The PDK used here is IHP SG13G2 with a modified .lib file: the timing, capacitance and power values were changed, while the .lef, .gds and wire RC files are unchanged. All results below are for the modified .lib, and differ from what the original PDK gives.

## config.mk

```make
export PLATFORM = ihp-sg13g2
export DESIGN_NAME = step_sequencer
export DESIGN_NICKNAME = d
export VERILOG_FILES = /design/src/rtl/seq_pkg.sv /design/src/rtl/int_prio_enc.sv /design/src/rtl/step_sequencer.sv
export SDC_FILE = /design/constraint.sdc
export NUM_CORES = 1
export LEC_CHECK = 0
export BUFFER_PORTS_ARGS = -buffer_cell sg13g2_buf_4
export CELL_PAD_IN_SITES_DETAIL_PLACEMENT = 2
export CELL_PAD_IN_SITES_GLOBAL_PLACEMENT = 2
export CORE_AREA = 18 18 81 84
export DETAILED_ROUTE_END_ITERATION = 12
export DIE_AREA = 0 0 99 102
export LIB_FILES = /design/modified/sg13g2_stdcell_typ_1p20V_25C.lib
export PLACE_DENSITY_LB_ADDON = 0.1
export SLEW_MARGIN = 15
export SYNTH_ARGS = -nofsm -noshare
export SYNTH_HDL_FRONTEND = slang
export SYNTH_HIERARCHICAL = 1
export SYNTH_SLANG_ARGS = --single-unit
```

## constraint.sdc

```tcl
create_clock -name Clock -period 2 [get_ports Clock]
set_input_delay 0.4 -clock Clock [delete_from_list [all_inputs] [get_ports Clock]]
set_output_delay 0.4 -clock Clock [all_outputs]
set_load 0.03 [all_outputs]
```

## src/rtl/seq_pkg.sv

```systemverilog
// rtl/seq_pkg.sv - shared types and constants for the step sequencer
// Optional watchdog behaviour in step_sequencer is enabled by SEQ_WATCHDOG_EN.
package seq_pkg;

    typedef enum logic [2:0] {
        ST_BOOT,
        ST_RUN,
        ST_INTR,
        ST_HALTED,
        ST_STOPPED
    } seq_state_e;

    localparam logic [1:0] PH_EXEC    = 2'b00;
    localparam logic [1:0] PH_INTR    = 2'b01;
    localparam logic [1:0] PH_HALTED  = 2'b10;
    localparam logic [1:0] PH_STOPPED = 2'b11;

    localparam logic [4:0] HALT_OP_DEFAULT = 5'b11011;
    localparam int         WD_LIMIT        = 255;

    // Index width that never collapses to zero bits for single-entry ranges.
    function automatic int width_of(input int n);
        return (n <= 1) ? 1 : $clog2(n);
    endfunction

endpackage

```

## src/rtl/int_prio_enc.sv

```systemverilog
// rtl/int_prio_enc.sv - masked lowest-index-wins interrupt priority encoder
// Purely combinational; en_i gates every request (global interrupt enable).
module int_prio_enc #(
    parameter int N  = 2,
    parameter int IW = 1
) (
    input  logic [N-1:0]  req_i,
    input  logic [N-1:0]  mask_i,
    input  logic          en_i,
    output logic          valid_o,
    output logic [IW-1:0] idx_o,
    output logic [N-1:0]  onehot_o
);

    logic [N-1:0] masked;

    always_comb begin
        masked   = req_i & mask_i & {N{en_i}};
        valid_o  = 1'b0;
        idx_o    = '0;
        onehot_o = '0;
        // Scan from the top so the lowest pending index is the last writer.
        for (int i = N - 1; i >= 0; i--) begin
            if (masked[i]) begin
                valid_o  = 1'b1;
                idx_o    = IW'(i);
                onehot_o = N'(1) << i;
            end
        end
    end

endmodule

```

## src/rtl/step_sequencer.sv

```systemverilog
// rtl/step_sequencer.sv - Mini SRC control-step sequencer with stalls, interrupts, halt/stop
// Define SEQ_WATCHDOG_EN to add the seq_err port with overrun and mem_wait watchdog.
module step_sequencer
    import seq_pkg::*;
#(
    parameter int             STEPS_MAX = 8,
    parameter int             INT_NUM   = 2,
    parameter int             INT_STEPS = 3,
    parameter int             OPW       = 5,
    parameter logic [OPW-1:0] HALT_OP   = OPW'(HALT_OP_DEFAULT),
    localparam int            SW        = width_of(STEPS_MAX),
    localparam int            IW        = width_of(INT_NUM)
) (
    input  logic               Clock,
    input  logic               Reset,
    input  logic               Stop,
    input  logic               Start,
    input  logic [OPW-1:0]     opcode,
    input  logic               last_step,
    input  logic               mem_wait,
    input  logic [INT_NUM-1:0] interrupt,
    input  logic [INT_NUM-1:0] int_mask,
    input  logic               ie,
    output logic [SW-1:0]      step,
    output logic [1:0]         phase,
    output logic               Run,
    output logic               ClearSig,
    output logic [INT_NUM-1:0] int_ack,
    output logic [IW-1:0]      int_id
`ifdef SEQ_WATCHDOG_EN
    ,
    output logic [1:0]         seq_err
`endif
);

    localparam logic [SW-1:0] STEP_LAST = SW'(STEPS_MAX - 1);
    localparam logic [SW-1:0] INTR_LAST = SW'(INT_STEPS - 1);

    seq_state_e         state_q, state_d;
    logic [SW-1:0]      step_q, step_d;
    logic               clear_q, clear_d;
    logic [INT_NUM-1:0] ack_q, ack_d;
    logic [IW-1:0]      id_q, id_d;

    logic               pend_valid;
    logic [IW-1:0]      pend_idx;
    logic [INT_NUM-1:0] pend_onehot;
    logic               boundary;
    logic               overrun;

    int_prio_enc #(
        .N  (INT_NUM),
        .IW (IW)
    ) u_prio (
        .req_i    (interrupt),
        .mask_i   (int_mask),
        .en_i     (ie),
        .valid_o  (pend_valid),
        .idx_o    (pend_idx),
        .onehot_o (pend_onehot)
    );

`ifdef SEQ_WATCHDOG_EN
    logic [7:0] wd_q, wd_d;
    logic [1:0] err_q, err_d;
    logic       wd_trip;
`endif

    always_comb begin
        state_d  = state_q;
        step_d   = step_q;
        clear_d  = 1'b0;
        ack_d    = '0;
        id_d     = id_q;
        boundary = 1'b0;
        overrun  = 1'b0;

        case (state_q)
            ST_BOOT: begin
                state_d = ST_RUN;
                step_d  = '0;
                clear_d = 1'b1;
            end
            ST_RUN: begin
                // A stalled step ignores last_step until memory is ready.
                if (!mem_wait) begin
                    if (last_step) begin
                        boundary = 1'b1;
                    end else if (step_q == STEP_LAST) begin
                        boundary = 1'b1;
                        overrun  = 1'b1;
                    end else begin
                        step_d = step_q + SW'(1);
                    end
                end
            end
            ST_INTR: begin
                if (!mem_wait) begin
                    if (step_q == INTR_LAST) begin
                        state_d = ST_RUN;
                        step_d  = '0;
                        clear_d = 1'b1;
                    end else begin
                        step_d = step_q + SW'(1);
                    end
                end
            end
            ST_HALTED: begin
                step_d = '0;
                if (pend_valid) begin
                    state_d = ST_INTR;
                    ack_d   = pend_onehot;
                    id_d    = pend_idx;
                end else if (Start) begin
                    state_d = ST_RUN;
                end
            end
            ST_STOPPED: begin
                step_d = '0;
                if (Start) begin
                    state_d = ST_RUN;
                end
            end
            default: begin
                state_d = ST_BOOT;
                step_d  = '0;
            end
        endcase

        if (boundary) begin
            clear_d = 1'b1;
            step_d  = '0;
            if (opcode == HALT_OP) begin
                state_d = ST_HALTED;
            end else if (pend_valid) begin
                state_d = ST_INTR;
                ack_d   = pend_onehot;
                id_d    = pend_idx;
            end else if (Stop) begin
                state_d = ST_STOPPED;
            end else begin
                state_d = ST_RUN;
            end
        end

`ifdef SEQ_WATCHDOG_EN
        wd_trip = 1'b0;
        wd_d    = '0;
        if ((state_q == ST_RUN || state_q == ST_INTR) && mem_wait) begin
            if (wd_q == 8'(WD_LIMIT)) begin
                wd_trip = 1'b1;
            end else begin
                wd_d = wd_q + 8'd1;
            end
        end
        err_d = err_q | {wd_trip, overrun};
        // A hung memory access abandons the instruction and parks the core.
        if (wd_trip) begin
            state_d = ST_STOPPED;
            step_d  = '0;
            clear_d = 1'b1;
            ack_d   = '0;
        end
`endif
    end

    always_ff @(posedge Clock or negedge Reset) begin
        if (!Reset) begin
            state_q <= ST_BOOT;
            step_q  <= '0;
            clear_q <= 1'b0;
            ack_q   <= '0;
            id_q    <= '0;
        end else begin
            state_q <= state_d;
            step_q  <= step_d;
            clear_q <= clear_d;
            ack_q   <= ack_d;
            id_q    <= id_d;
        end
    end

`ifdef SEQ_WATCHDOG_EN
    always_ff @(posedge Clock or negedge Reset) begin
        if (!Reset) begin
            wd_q  <= '0;
            err_q <= '0;
        end else begin
            wd_q  <= wd_d;
            err_q <= err_d;
        end
    end

    assign seq_err = err_q;
`endif

    always_comb begin
        phase = PH_EXEC;
        case (state_q)
            ST_INTR:    phase = PH_INTR;
            ST_HALTED:  phase = PH_HALTED;
            ST_STOPPED: phase = PH_STOPPED;
            default:    phase = PH_EXEC;
        endcase
    end

    assign Run      = (state_q == ST_RUN) || (state_q == ST_INTR);
    assign step     = step_q;
    assign ClearSig = clear_q;
    assign int_ack  = ack_q;
    assign int_id   = id_q;

endmodule
```

## ihp-sg13g2_excerpts/config.mk

```make
# Excerpt of ihp-sg13g2/config.mk
# The design's config.mk overrides what is set with ?=.
export DONT_USE_CELLS += \
sg13g2_lgcp_1 \
sg13g2_sighold \
sg13g2_slgcp_1 \
sg13g2_dfrbp_2
export MIN_ROUTING_LAYER    ?= Metal2
export MAX_ROUTING_LAYER    ?= Metal5
```

## ihp-sg13g2_excerpts/tech.lef

```lef
# Excerpt of ihp-sg13g2/lef/sg13g2_tech.lef
LAYER Metal2
  TYPE ROUTING ;
  DIRECTION VERTICAL ;
  PITCH 0.48 ;
  WIDTH 0.20 ;
END Metal2
LAYER Metal3
  TYPE ROUTING ;
  DIRECTION HORIZONTAL ;
  PITCH 0.42 ;
  WIDTH 0.20 ;
END Metal3
LAYER Metal4
  TYPE ROUTING ;
  DIRECTION VERTICAL ;
  PITCH 0.48 ;
  WIDTH 0.20 ;
END Metal4
LAYER Metal5
  TYPE ROUTING ;
  DIRECTION HORIZONTAL ;
  PITCH 0.42 ;
  WIDTH 0.20 ;
END Metal5
# Excerpt of ihp-sg13g2/lef/sg13g2_stdcell.lef
SITE CoreSite
  CLASS CORE ;
  SIZE 0.48 BY 3.78 ;
END CoreSite
```

## ihp-sg13g2_excerpts/setRC.tcl

```tcl
# Excerpt of ihp-sg13g2/setRC.tcl
# kohm/um and pF/um, for estimates until the routed wires are extracted.
set_layer_rc -layer Metal2 -resistance 2.53519E-03 -capacitance 1.69121E-04
set_layer_rc -layer Metal3 -resistance 1.54329E-03 -capacitance 1.82832E-04
set_layer_rc -layer Metal4 -resistance 6.31424E-04 -capacitance 1.66454E-04
set_layer_rc -layer Metal5 -resistance 6.84051E-04 -capacitance 8.57431E-05
set_wire_rc -signal -resistance 2.07259E-03 -capacitance 1.73072E-04
set_wire_rc -clock -resistance 2.48603E-03 -capacitance 1.44812E-04
```

## ihp-sg13g2_excerpts/modified/cells.lib

```liberty
/* modified .lib (not the original values) */
/* Excerpt of the modified library that the flow read. It holds, for a selection of cell families,
   the type with the most total area after synthesis. Some cells of the worst setup path after
   layout are included. Some of that path's arcs have their delay table, with only the index points
   near the path's slews and loads. The other tables are samples, cut to their first index points.
   Other cells, attributes and tables are omitted. */
/* /design/modified/sg13g2_stdcell_typ_1p20V_25C.lib (modified) */
library (sg13g2_stdcell_typ_1p20V_25C) {
  delay_model : table_lookup;
  capacitive_load_unit (1,pf);
  leakage_power_unit : "1pW";
  time_unit : "1ns";
  voltage_unit : "1V";
  nom_voltage : 1.2;
  power_lut_template (POWER_7x7ds1) {
    variable_1 : input_transition_time;
    variable_2 : total_output_net_capacitance;
  }
  lu_table_template (TIMING_DELAY_7x7ds1) {
    variable_1 : input_net_transition;
    variable_2 : total_output_net_capacitance;
  }
  power_lut_template (passive_POWER_7x1ds1) {
    variable_1 : input_transition_time;
  }
  cell (sg13g2_a21oi_1) {
    area : 9.072;
    cell_leakage_power : 48.0803;
    pin (Y) {
      direction : "output";
      function : "!((A1*A2)+B1)";
      max_capacitance : 0.3;
      timing () {
        related_pin : "A2";
        timing_sense : negative_unate;
        timing_type : combinational;
        cell_rise (TIMING_DELAY_7x7ds1) {
          index_1 ("0.0186, 0.0966");
          index_2 ("0.001, 0.0234");
          values ( \
            "0.042308, 0.143567", \
            "0.0640059, 0.16912" \
          );
        }
      }
      internal_power () {
        related_pin : "B1";
        rise_power (POWER_7x7ds1) {
          index_1 ("0.0186, 0.0966");
          index_2 ("0.001, 0.0234");
          values ( \
            "0.00257959, 0.00309428", \
            "0.00251122, 0.00280801" \
          );
        }
      }
    }
    pin (A1) {
      direction : "input";
      capacitance : 0.00310434;
    }
    pin (A2) {
      direction : "input";
      capacitance : 0.00314097;
    }
    pin (B1) {
      direction : "input";
      capacitance : 0.00296464;
    }
  }
  cell (sg13g2_and2_1) {
    area : 9.072;
    cell_leakage_power : 79.8138;
    pin (X) {
      direction : "output";
      function : "(A*B)";
      max_capacitance : 0.3;
      timing () {
        related_pin : "A";
        timing_sense : positive_unate;
        timing_type : combinational;
        cell_rise (TIMING_DELAY_7x7ds1) {
          index_1 ("0.0186, 0.0966");
          index_2 ("0.001, 0.0234, 0.039");
          values ( \
            "0.0556899, 0.113469, 0.150179", \
            "0.0827292, 0.141326, 0.177972" \
          );
        }
      }
    }
    pin (A) {
      direction : "input";
      capacitance : 0.00266969;
    }
    pin (B) {
      direction : "input";
      capacitance : 0.00266293;
    }
  }
  cell (sg13g2_buf_1) {
    area : 7.2576;
    pin (X) {
      direction : "output";
      function : "A";
      max_capacitance : 0.3;
      timing () {
        related_pin : "A";
        timing_sense : positive_unate;
        timing_type : combinational;
        cell_rise (TIMING_DELAY_7x7ds1) {
          index_1 ("0.0186, 0.0966");
          index_2 ("0.0234, 0.039, 0.0648");
          values ( \
            "0.107243, 0.147769, 0.214662", \
            "0.138782, 0.179374, 0.246162" \
          );
        }
      }
    }
    pin (A) {
      direction : "input";
      capacitance : 0.0028066;
    }
  }
  cell (sg13g2_buf_2) {
    area : 9.072;
    cell_leakage_power : 90.7725;
    pin (X) {
      direction : "output";
      function : "A";
      max_capacitance : 0.6;
    }
    pin (A) {
      direction : "input";
      capacitance : 0.00324788;
    }
  }
  cell (sg13g2_buf_4) {
    area : 14.5152;
    pin (X) {
      direction : "output";
      function : "A";
      max_capacitance : 1.2;
      timing () {
        related_pin : "A";
        timing_sense : positive_unate;
        timing_type : combinational;
        cell_rise (TIMING_DELAY_7x7ds1) {
          index_1 ("0.0186, 0.0966");
          index_2 ("0.001, 0.0936");
          values ( \
            "0.0659023, 0.136219", \
            "0.104683, 0.176099" \
          );
        }
      }
    }
    pin (A) {
      direction : "input";
      capacitance : 0.00459067;
    }
  }
  cell (sg13g2_dfrbpq_1) {
    area : 48.9888;
    cell_leakage_power : 377.782;
    pin (Q) {
      direction : "output";
      function : "IQ";
      max_capacitance : 0.3;
      timing () {
        related_pin : "CLK";
        timing_sense : non_unate;
        timing_type : rising_edge;
        cell_rise (TIMING_DELAY_7x7ds1) {
          index_1 ("0.0186, 0.0966");
          index_2 ("0.001, 0.0234");
          values ( \
            "0.143807, 0.203832", \
            "0.178372, 0.238926" \
          );
        }
      }
    }
    pin (CLK) {
      direction : "input";
      capacitance : 0.0034344;
      internal_power () {
        rise_power (passive_POWER_7x1ds1) {
          index_1 ("0.0186, 0.0966");
          values ( \
            "0.012041, 0.0116199" \
          );
        }
      }
    }
    pin (D) {
      direction : "input";
      capacitance : 0.00176033;
    }
    pin (RESET_B) {
      direction : "input";
      capacitance : 0.00630746;
    }
    ff (IQ,IQN) {
      clear : "RESET_B'";
      clocked_on : "CLK";
      next_state : "D";
    }
  }
  cell (sg13g2_inv_1) {
    area : 5.4432;
    cell_leakage_power : 50.4026;
    pin (Y) {
      direction : "output";
      function : "!(A)";
      max_capacitance : 0.3;
      timing () {
        related_pin : "A";
        timing_sense : negative_unate;
        timing_type : combinational;
        cell_rise (TIMING_DELAY_7x7ds1) {
          index_1 ("0.0186, 0.0966");
          index_2 ("0.001, 0.0234");
          values ( \
            "0.0106936, 0.0441464", \
            "0.0207134, 0.0662371" \
          );
        }
      }
    }
    pin (A) {
      direction : "input";
      capacitance : 0.00237998;
    }
  }
  cell (sg13g2_mux2_1) {
    area : 18.144;
    cell_leakage_power : 160.12;
    pin (X) {
      direction : "output";
      function : "(!S*A0)+(S*A1)";
      max_capacitance : 0.3;
      timing () {
        related_pin : "A0";
        timing_sense : positive_unate;
        timing_type : combinational;
        cell_rise (TIMING_DELAY_7x7ds1) {
          index_1 ("0.0186, 0.0966");
          index_2 ("0.001, 0.0234");
          values ( \
            "0.0396589, 0.0751092", \
            "0.0574862, 0.0931036" \
          );
        }
      }
    }
    pin (A0) {
      direction : "input";
      capacitance : 0.00286397;
    }
    pin (A1) {
      direction : "input";
      capacitance : 0.00297115;
    }
    pin (S) {
      direction : "input";
      capacitance : 0.00520182;
    }
  }
  cell (sg13g2_nand2_1) {
    area : 7.2576;
    cell_leakage_power : 34.1232;
    pin (Y) {
      direction : "output";
      function : "!(A*B)";
      max_capacitance : 0.3;
      timing () {
        related_pin : "A";
        timing_sense : negative_unate;
        timing_type : combinational;
        cell_fall (TIMING_DELAY_7x7ds1) {
          index_1 ("0.0966, 0.174, 0.3294");
          index_2 ("0.001, 0.0234");
          values ( \
            "0.042345, 0.132479", \
            "0.0526182, 0.160958", \
            "0.0666672, 0.205724" \
          );
        }
      }
      internal_power () {
        related_pin : "B";
        rise_power (POWER_7x7ds1) {
          index_1 ("0.0186, 0.0966");
          index_2 ("0.001, 0.0234");
          values ( \
            "0.00130434, 0.001403", \
            "0.00120234, 0.00131197" \
          );
        }
      }
    }
    pin (A) {
      direction : "input";
      capacitance : 0.00253962;
    }
    pin (B) {
      direction : "input";
      capacitance : 0.00262075;
    }
  }
  cell (sg13g2_nor2b_1) {
    area : 9.072;
    cell_leakage_power : 54.7084;
    pin (Y) {
      direction : "output";
      function : "!(A+!B_N)";
      max_capacitance : 0.3;
      timing () {
        related_pin : "A";
        timing_sense : negative_unate;
        timing_type : combinational;
        cell_rise (TIMING_DELAY_7x7ds1) {
          index_1 ("0.0186, 0.0966, 0.174");
          index_2 ("0.001, 0.0234");
          values ( \
            "0.0257851, 0.122704", \
            "0.0425255, 0.148453", \
            "0.0515499, 0.172865" \
          );
        }
      }
    }
    pin (A) {
      direction : "input";
      capacitance : 0.00347894;
    }
    pin (B_N) {
      direction : "input";
      capacitance : 0.00269646;
    }
  }
  cell (sg13g2_o21ai_1) {
    area : 9.072;
    cell_leakage_power : 107.644;
    pin (Y) {
      direction : "output";
      function : "!((A1+A2)*B1)";
      max_capacitance : 0.3;
      timing () {
        related_pin : "A1";
        timing_sense : negative_unate;
        timing_type : combinational;
        cell_rise (TIMING_DELAY_7x7ds1) {
          index_1 ("0.0186, 0.0966");
          index_2 ("0.001, 0.0234, 0.039");
          values ( \
            "0.0394365, 0.13194, 0.195281", \
            "0.0562555, 0.151059, 0.214566" \
          );
        }
      }
    }
    pin (A1) {
      direction : "input";
      capacitance : 0.00289953;
    }
    pin (A2) {
      direction : "input";
      capacitance : 0.00287292;
    }
    pin (B1) {
      direction : "input";
      capacitance : 0.00276028;
    }
  }
  cell (sg13g2_or2_1) {
    area : 9.072;
    cell_leakage_power : 76.9797;
    pin (X) {
      direction : "output";
      function : "(A+B)";
      max_capacitance : 0.3;
      timing () {
        related_pin : "A";
        timing_sense : positive_unate;
        timing_type : combinational;
        cell_rise (TIMING_DELAY_7x7ds1) {
          index_1 ("0.0186, 0.0966");
          index_2 ("0.001, 0.0234");
          values ( \
            "0.0479117, 0.10399", \
            "0.0795008, 0.136024" \
          );
        }
      }
    }
    pin (A) {
      direction : "input";
      capacitance : 0.00293781;
    }
    pin (B) {
      direction : "input";
      capacitance : 0.00273357;
    }
  }
  cell (sg13g2_xnor2_1) {
    area : 14.5152;
    cell_leakage_power : 126.599;
    pin (Y) {
      direction : "output";
      function : "!(A^B)";
      max_capacitance : 0.3;
      timing () {
        related_pin : "A";
        timing_sense : non_unate;
        timing_type : combinational;
        cell_rise (TIMING_DELAY_7x7ds1) {
          index_1 ("0.0186, 0.0966");
          index_2 ("0.001, 0.0234");
          values ( \
            "0.028286, 0.0969358", \
            "0.0426077, 0.113663" \
          );
        }
      }
    }
    pin (A) {
      direction : "input";
      capacitance : 0.00494718;
    }
    pin (B) {
      direction : "input";
      capacitance : 0.00447771;
    }
  }
}
```

# results with the modified .lib
; ---- Use of the excerpt's cells after synthesis
[synth_cell_usage]
columns = cell, n, total_area_um2
row1 = dfrbpq_1, 10, 489.9
row2 = a21oi_1, 8, 72.6
row3 = nand2_1, 8, 58.1
row4 = o21ai_1, 6, 54.4
row5 = nor2b_1, 5, 45.4
row6 = and2_1, 4, 36.3
row7 = mux2_1, 2, 36.3
row8 = or2_1, 3, 27.2
row9 = inv_1, 4, 21.8
row10 = xnor2_1, 1, 14.5
row11 = buf_2, 1, 9.1
row12 = buf_1, 1, 7.3
row13 = types not in the excerpt (13), 24, 257.6
row14 = total, 77, 1130.3

; ---- Slew, load and delay along the final worst setup path
; Extracted parasitics: loads include the wires, and delays are computed at the effective capacitance, not at the whole load.
[layout_launch]
path_type = flip-flop to output port
launch_clock_arrival_ns = 0.1536
[layout_arcs]
columns = cell, pins, edges, input_wire_delay_ns, input_slew_ns, output_load_pF, arc_delay_ns
row1 = dfrbpq_1, CLK to Q, rise to rise, 0.0000, 0.0547, 0.0074, 0.1769
row2 = buf_1, A to X, rise to rise, 0.0000, 0.0369, 0.0346, 0.1437
row3 = nand2_1, A to Y, rise to fall, 0.0002, 0.1362, 0.0130, 0.1010
row4 = a21oi_1, A2 to Y, fall to rise, 0.0001, 0.0818, 0.0055, 0.0810
row5 = buf_4, A to X, rise to rise, 0.0000, 0.0628, 0.0323, 0.1117
[layout_capture]
arrival_time_ns = 0.7687
t_required_ns = 1.6000
path_slack_ns = 0.8313

# results with the modified .lib
==> reports/qor.csv <==
stage;metric;value;unit
floorplanning;die outline area;10100;µm²
synth;syn nets;93;
sta;# setup viols final;0;
cells_and_area;fillers;276;
route;DRT Pass-1 Iters;4;
floorplanning;# Taps;0;
sta;fin crit period;1.17;ns
sta;Final Max Tran Viols;0;
clock_network;Clock Tree Buf Depth;2;
pwr;Pleak;127;nW
cells_and_area;Area Overhead vs Synth;35.0;%
route;WL Metal4;21;µm
route;Wirelength per Cell;25.1;µm
sta;fin crit share;0.584;
synth;post-synth cell types;25;
worst_setup_path;Crit. End Element;output pin;
global_route;gr ovfl total;0;
pwr;Cell Pwr Density;569;nW/µm²
clock_network;CTS tree;built;
worst_setup_path;Crit path required time;1.60;ns
clock_network;Clock Latency Late Sink;0.15;ns
cells_and_area;# diodes;0;
clock_network;clock sinks;10;
sta;Max-slew headroom;0.915;
synth;FF+latch count, synth;10;
floorplanning;Die Height;102;µm
route;Via Count;588;
clock_network;Worst-path clk slew;0.05;ns
route;Metal2 WL;1560;µm
pwr;post-layout power;868;µW
route;Residual DRC;0;
placed_design;GPL Wtd Cong;0.507;
sta;max-fanout violation count;0;
worst_setup_path;Setup Crit Path Kind;reg2out;
global_route;antenna violations before repair;0;
synth;sequential cell area fraction in the yosys report;0.433;
sta;setup_tns;0;ns
synth;Mapped Area;1130;µm²
hold_path;Min-Delay Path Class;reg2reg;
placed_design;dpl hpwl;2330;µm
floorplanning;Die W;99;µm
clock_network;Post-CTS Setup Bufs;0;
route;Antenna Violating Nets Remaining;0;
sta;Final Skew;0.000405;ns
worst_setup_path;Max FO, Critical Path;8;
floorplanning;Initial Util;0.282;
global_route;largest net degree at the start of global routing;9;
sta;Final Hold Fails;0;
sta;RSZ-0062 raised after global routing;no;
clock_network;Post-CTS Hold Fix Bufs;0;
global_route;vias in the first global route;647;
synth;Synth Area per Inst;14.7;µm²
placed_design;dpl cells;103;
run_status;status;complete, no violations;
placed_design;Post-DP Area;1500;µm²
cells_and_area;Nets;124;
cells_and_area;Non-Filler Instances;106;
cells_and_area;share of cells above drive strength 1;0.311;
worst_setup_path;Setup crit start kind;register;
synth;Syn Inst Count;77;
global_route;first-pass GRT wire length;4410;µm
clock_network;H-tree Lvls;1;
placed_design;Port Buf Inserts;25;
job;MaxCap Viol Count;0;
sta;Fmax;856;MHz
cells_and_area;Design Area, Final;1530;µm²
worst_setup_path;Arrival @ worst endpoint;0.77;ns
synth;YS warnings;4;
floorplanning;IO Count;26;
route;final WL;2660;µm
route;top routing layer used;Metal4;
global_route;Global Route Usage Sum;0.0404;
clock_network;TritonCTS Buffers;3;
clock_network;Root Driver;buf_2;
sta;Tightest Pin Transition;0.212;ns
floorplanning;Rows;17;
pwr;Worst VDD drop;2.23;mV
route;vias per cell;5.55;
clock_network;Gates resized, CTS repair;0;
route;initial drt markers;41;
route;WL Metal3;1090;µm
floorplanning;core area;4010;µm²
==> kinds of logic (layout without fill, tap and decap cells) <==
logic type | Yosys count | in the layout | share of synthesized area
AOI/OAI and AO/OA | 18 | 18 | 0.157
xor gates and xnor gates | 2 | 2 | 0.0257
buffers and inverters | 7 | 36 | 0.0401
DFF | 10 | 10 | 0.433
muxes | 2 | 2 | 0.0321
and+or+nand+nor | 38 | 38 | 0.311
==> stage by stage <==
| stage | utilization | hold WS (ns) | setup slack [ns] |
|---|---|---|---|
| 3_5_place_dp | 0.374 | 0.249 | 0.971 |
| 3_3_place_gp | 0.374 | 0.242 | 0.974 |
| 5_1_grt | 0.381 | 0.276 | 0.735 |
| 4_1_cts | 0.381 | 0.264 | 0.810 |
| 6_report | 0.381 | 0.261 | 0.831 |
| 2_1_floorplan | - | 0.304 | 1.09 |
==> power by group <==
part,internal (mW),total [mW],switching [mW]
Sequential,0.385,0.429,0.0441
Combinational,0.162,0.370,0.208
Clock,0.0254,0.0696,0.0440
Total,0.572,0.868,0.296
==> critical path: stages (launching register included) <==
cell and delay, ns:
dfrbpq_1 0.18, buf_1 0.14, nand2_1 0.10, a21oi_1 0.08, buf_4 0.11
==> final timing paths <==
kind / start / end / cells after the start / slack (ns)
min reg2reg: int_id / int_id / 1 / 0.26
max reg2reg: state_q[0] / state_q[2] / 5 / 1.04
max in group asynchronous: Reset / int_ack[0] / 2 / 1.32
min in group asynchronous: Reset / step[1] / 1 / 0.41
min: int_id / int_id / 1 / 0.26
max: state_q[2] / phase[0] / 4 / 0.83
==> placed cells by master, fill, tap and decap left out, drive strengths merged, types with 3 or more instances in the layout <==
cell type / count
buf: 31
dfrbpq: 10
a21oi: 10
nand2: 8
o21ai: 6
nor2b: 5
inv: 5
nand2b: 4
nand3: 4
and2: 4
or2: 4
nor2: 3
==> Yosys cell counts (all sizes together) <==
| master | n | share of area |
|---|---|---|
| a21oi | 10 | 0.090 |
| a22oi | 2 | 0.019 |
| and2 | 4 | 0.032 |
| and3 | 1 | 0.011 |
| and4 | 1 | 0.013 |
| buf | 2 | 0.014 |
| dfrbpq | 10 | 0.43 |
| inv | 5 | 0.026 |
| mux2 | 2 | 0.032 |
| nand2 | 8 | 0.051 |
| nand2b | 4 | 0.032 |
| nand3 | 4 | 0.032 |
| nand3b | 1 | 0.011 |
| nor2 | 3 | 0.019 |
| nor2b | 5 | 0.040 |
| nor3 | 2 | 0.016 |
| nor4 | 1 | 0.019 |
| o21ai | 6 | 0.048 |
| or2 | 4 | 0.034 |
| xnor2 | 1 | 0.013 |
| xor2 | 1 | 0.013 |
==> layer usage <==
layer,vias up,GRT usage
Metal1,329,-
Metal2,251,0.108
Metal3,8,0.0587
Metal4,0,0
Metal5,-,0
==> state kept, by name, summed over array words and instances, names as in the netlist <==
name,flops
state_q,3
step,3
int_ack,2
ClearSig,1
int_id,1
==> final cells by class <==
| type | instances | area, µm² | share of cell area |
|---|---|---|---|
| Inverter | 5 | 29.0 | 0.0190 |
| Sequential cell | 10 | 490 | 0.321 |
| Clock buffer | 3 | 27.2 | 0.0178 |
| Multi-Input combinational cell | 60 | 595 | 0.390 |
| Timing Repair Buffer | 28 | 385 | 0.252 |
(Power assumes the default switching activity.)
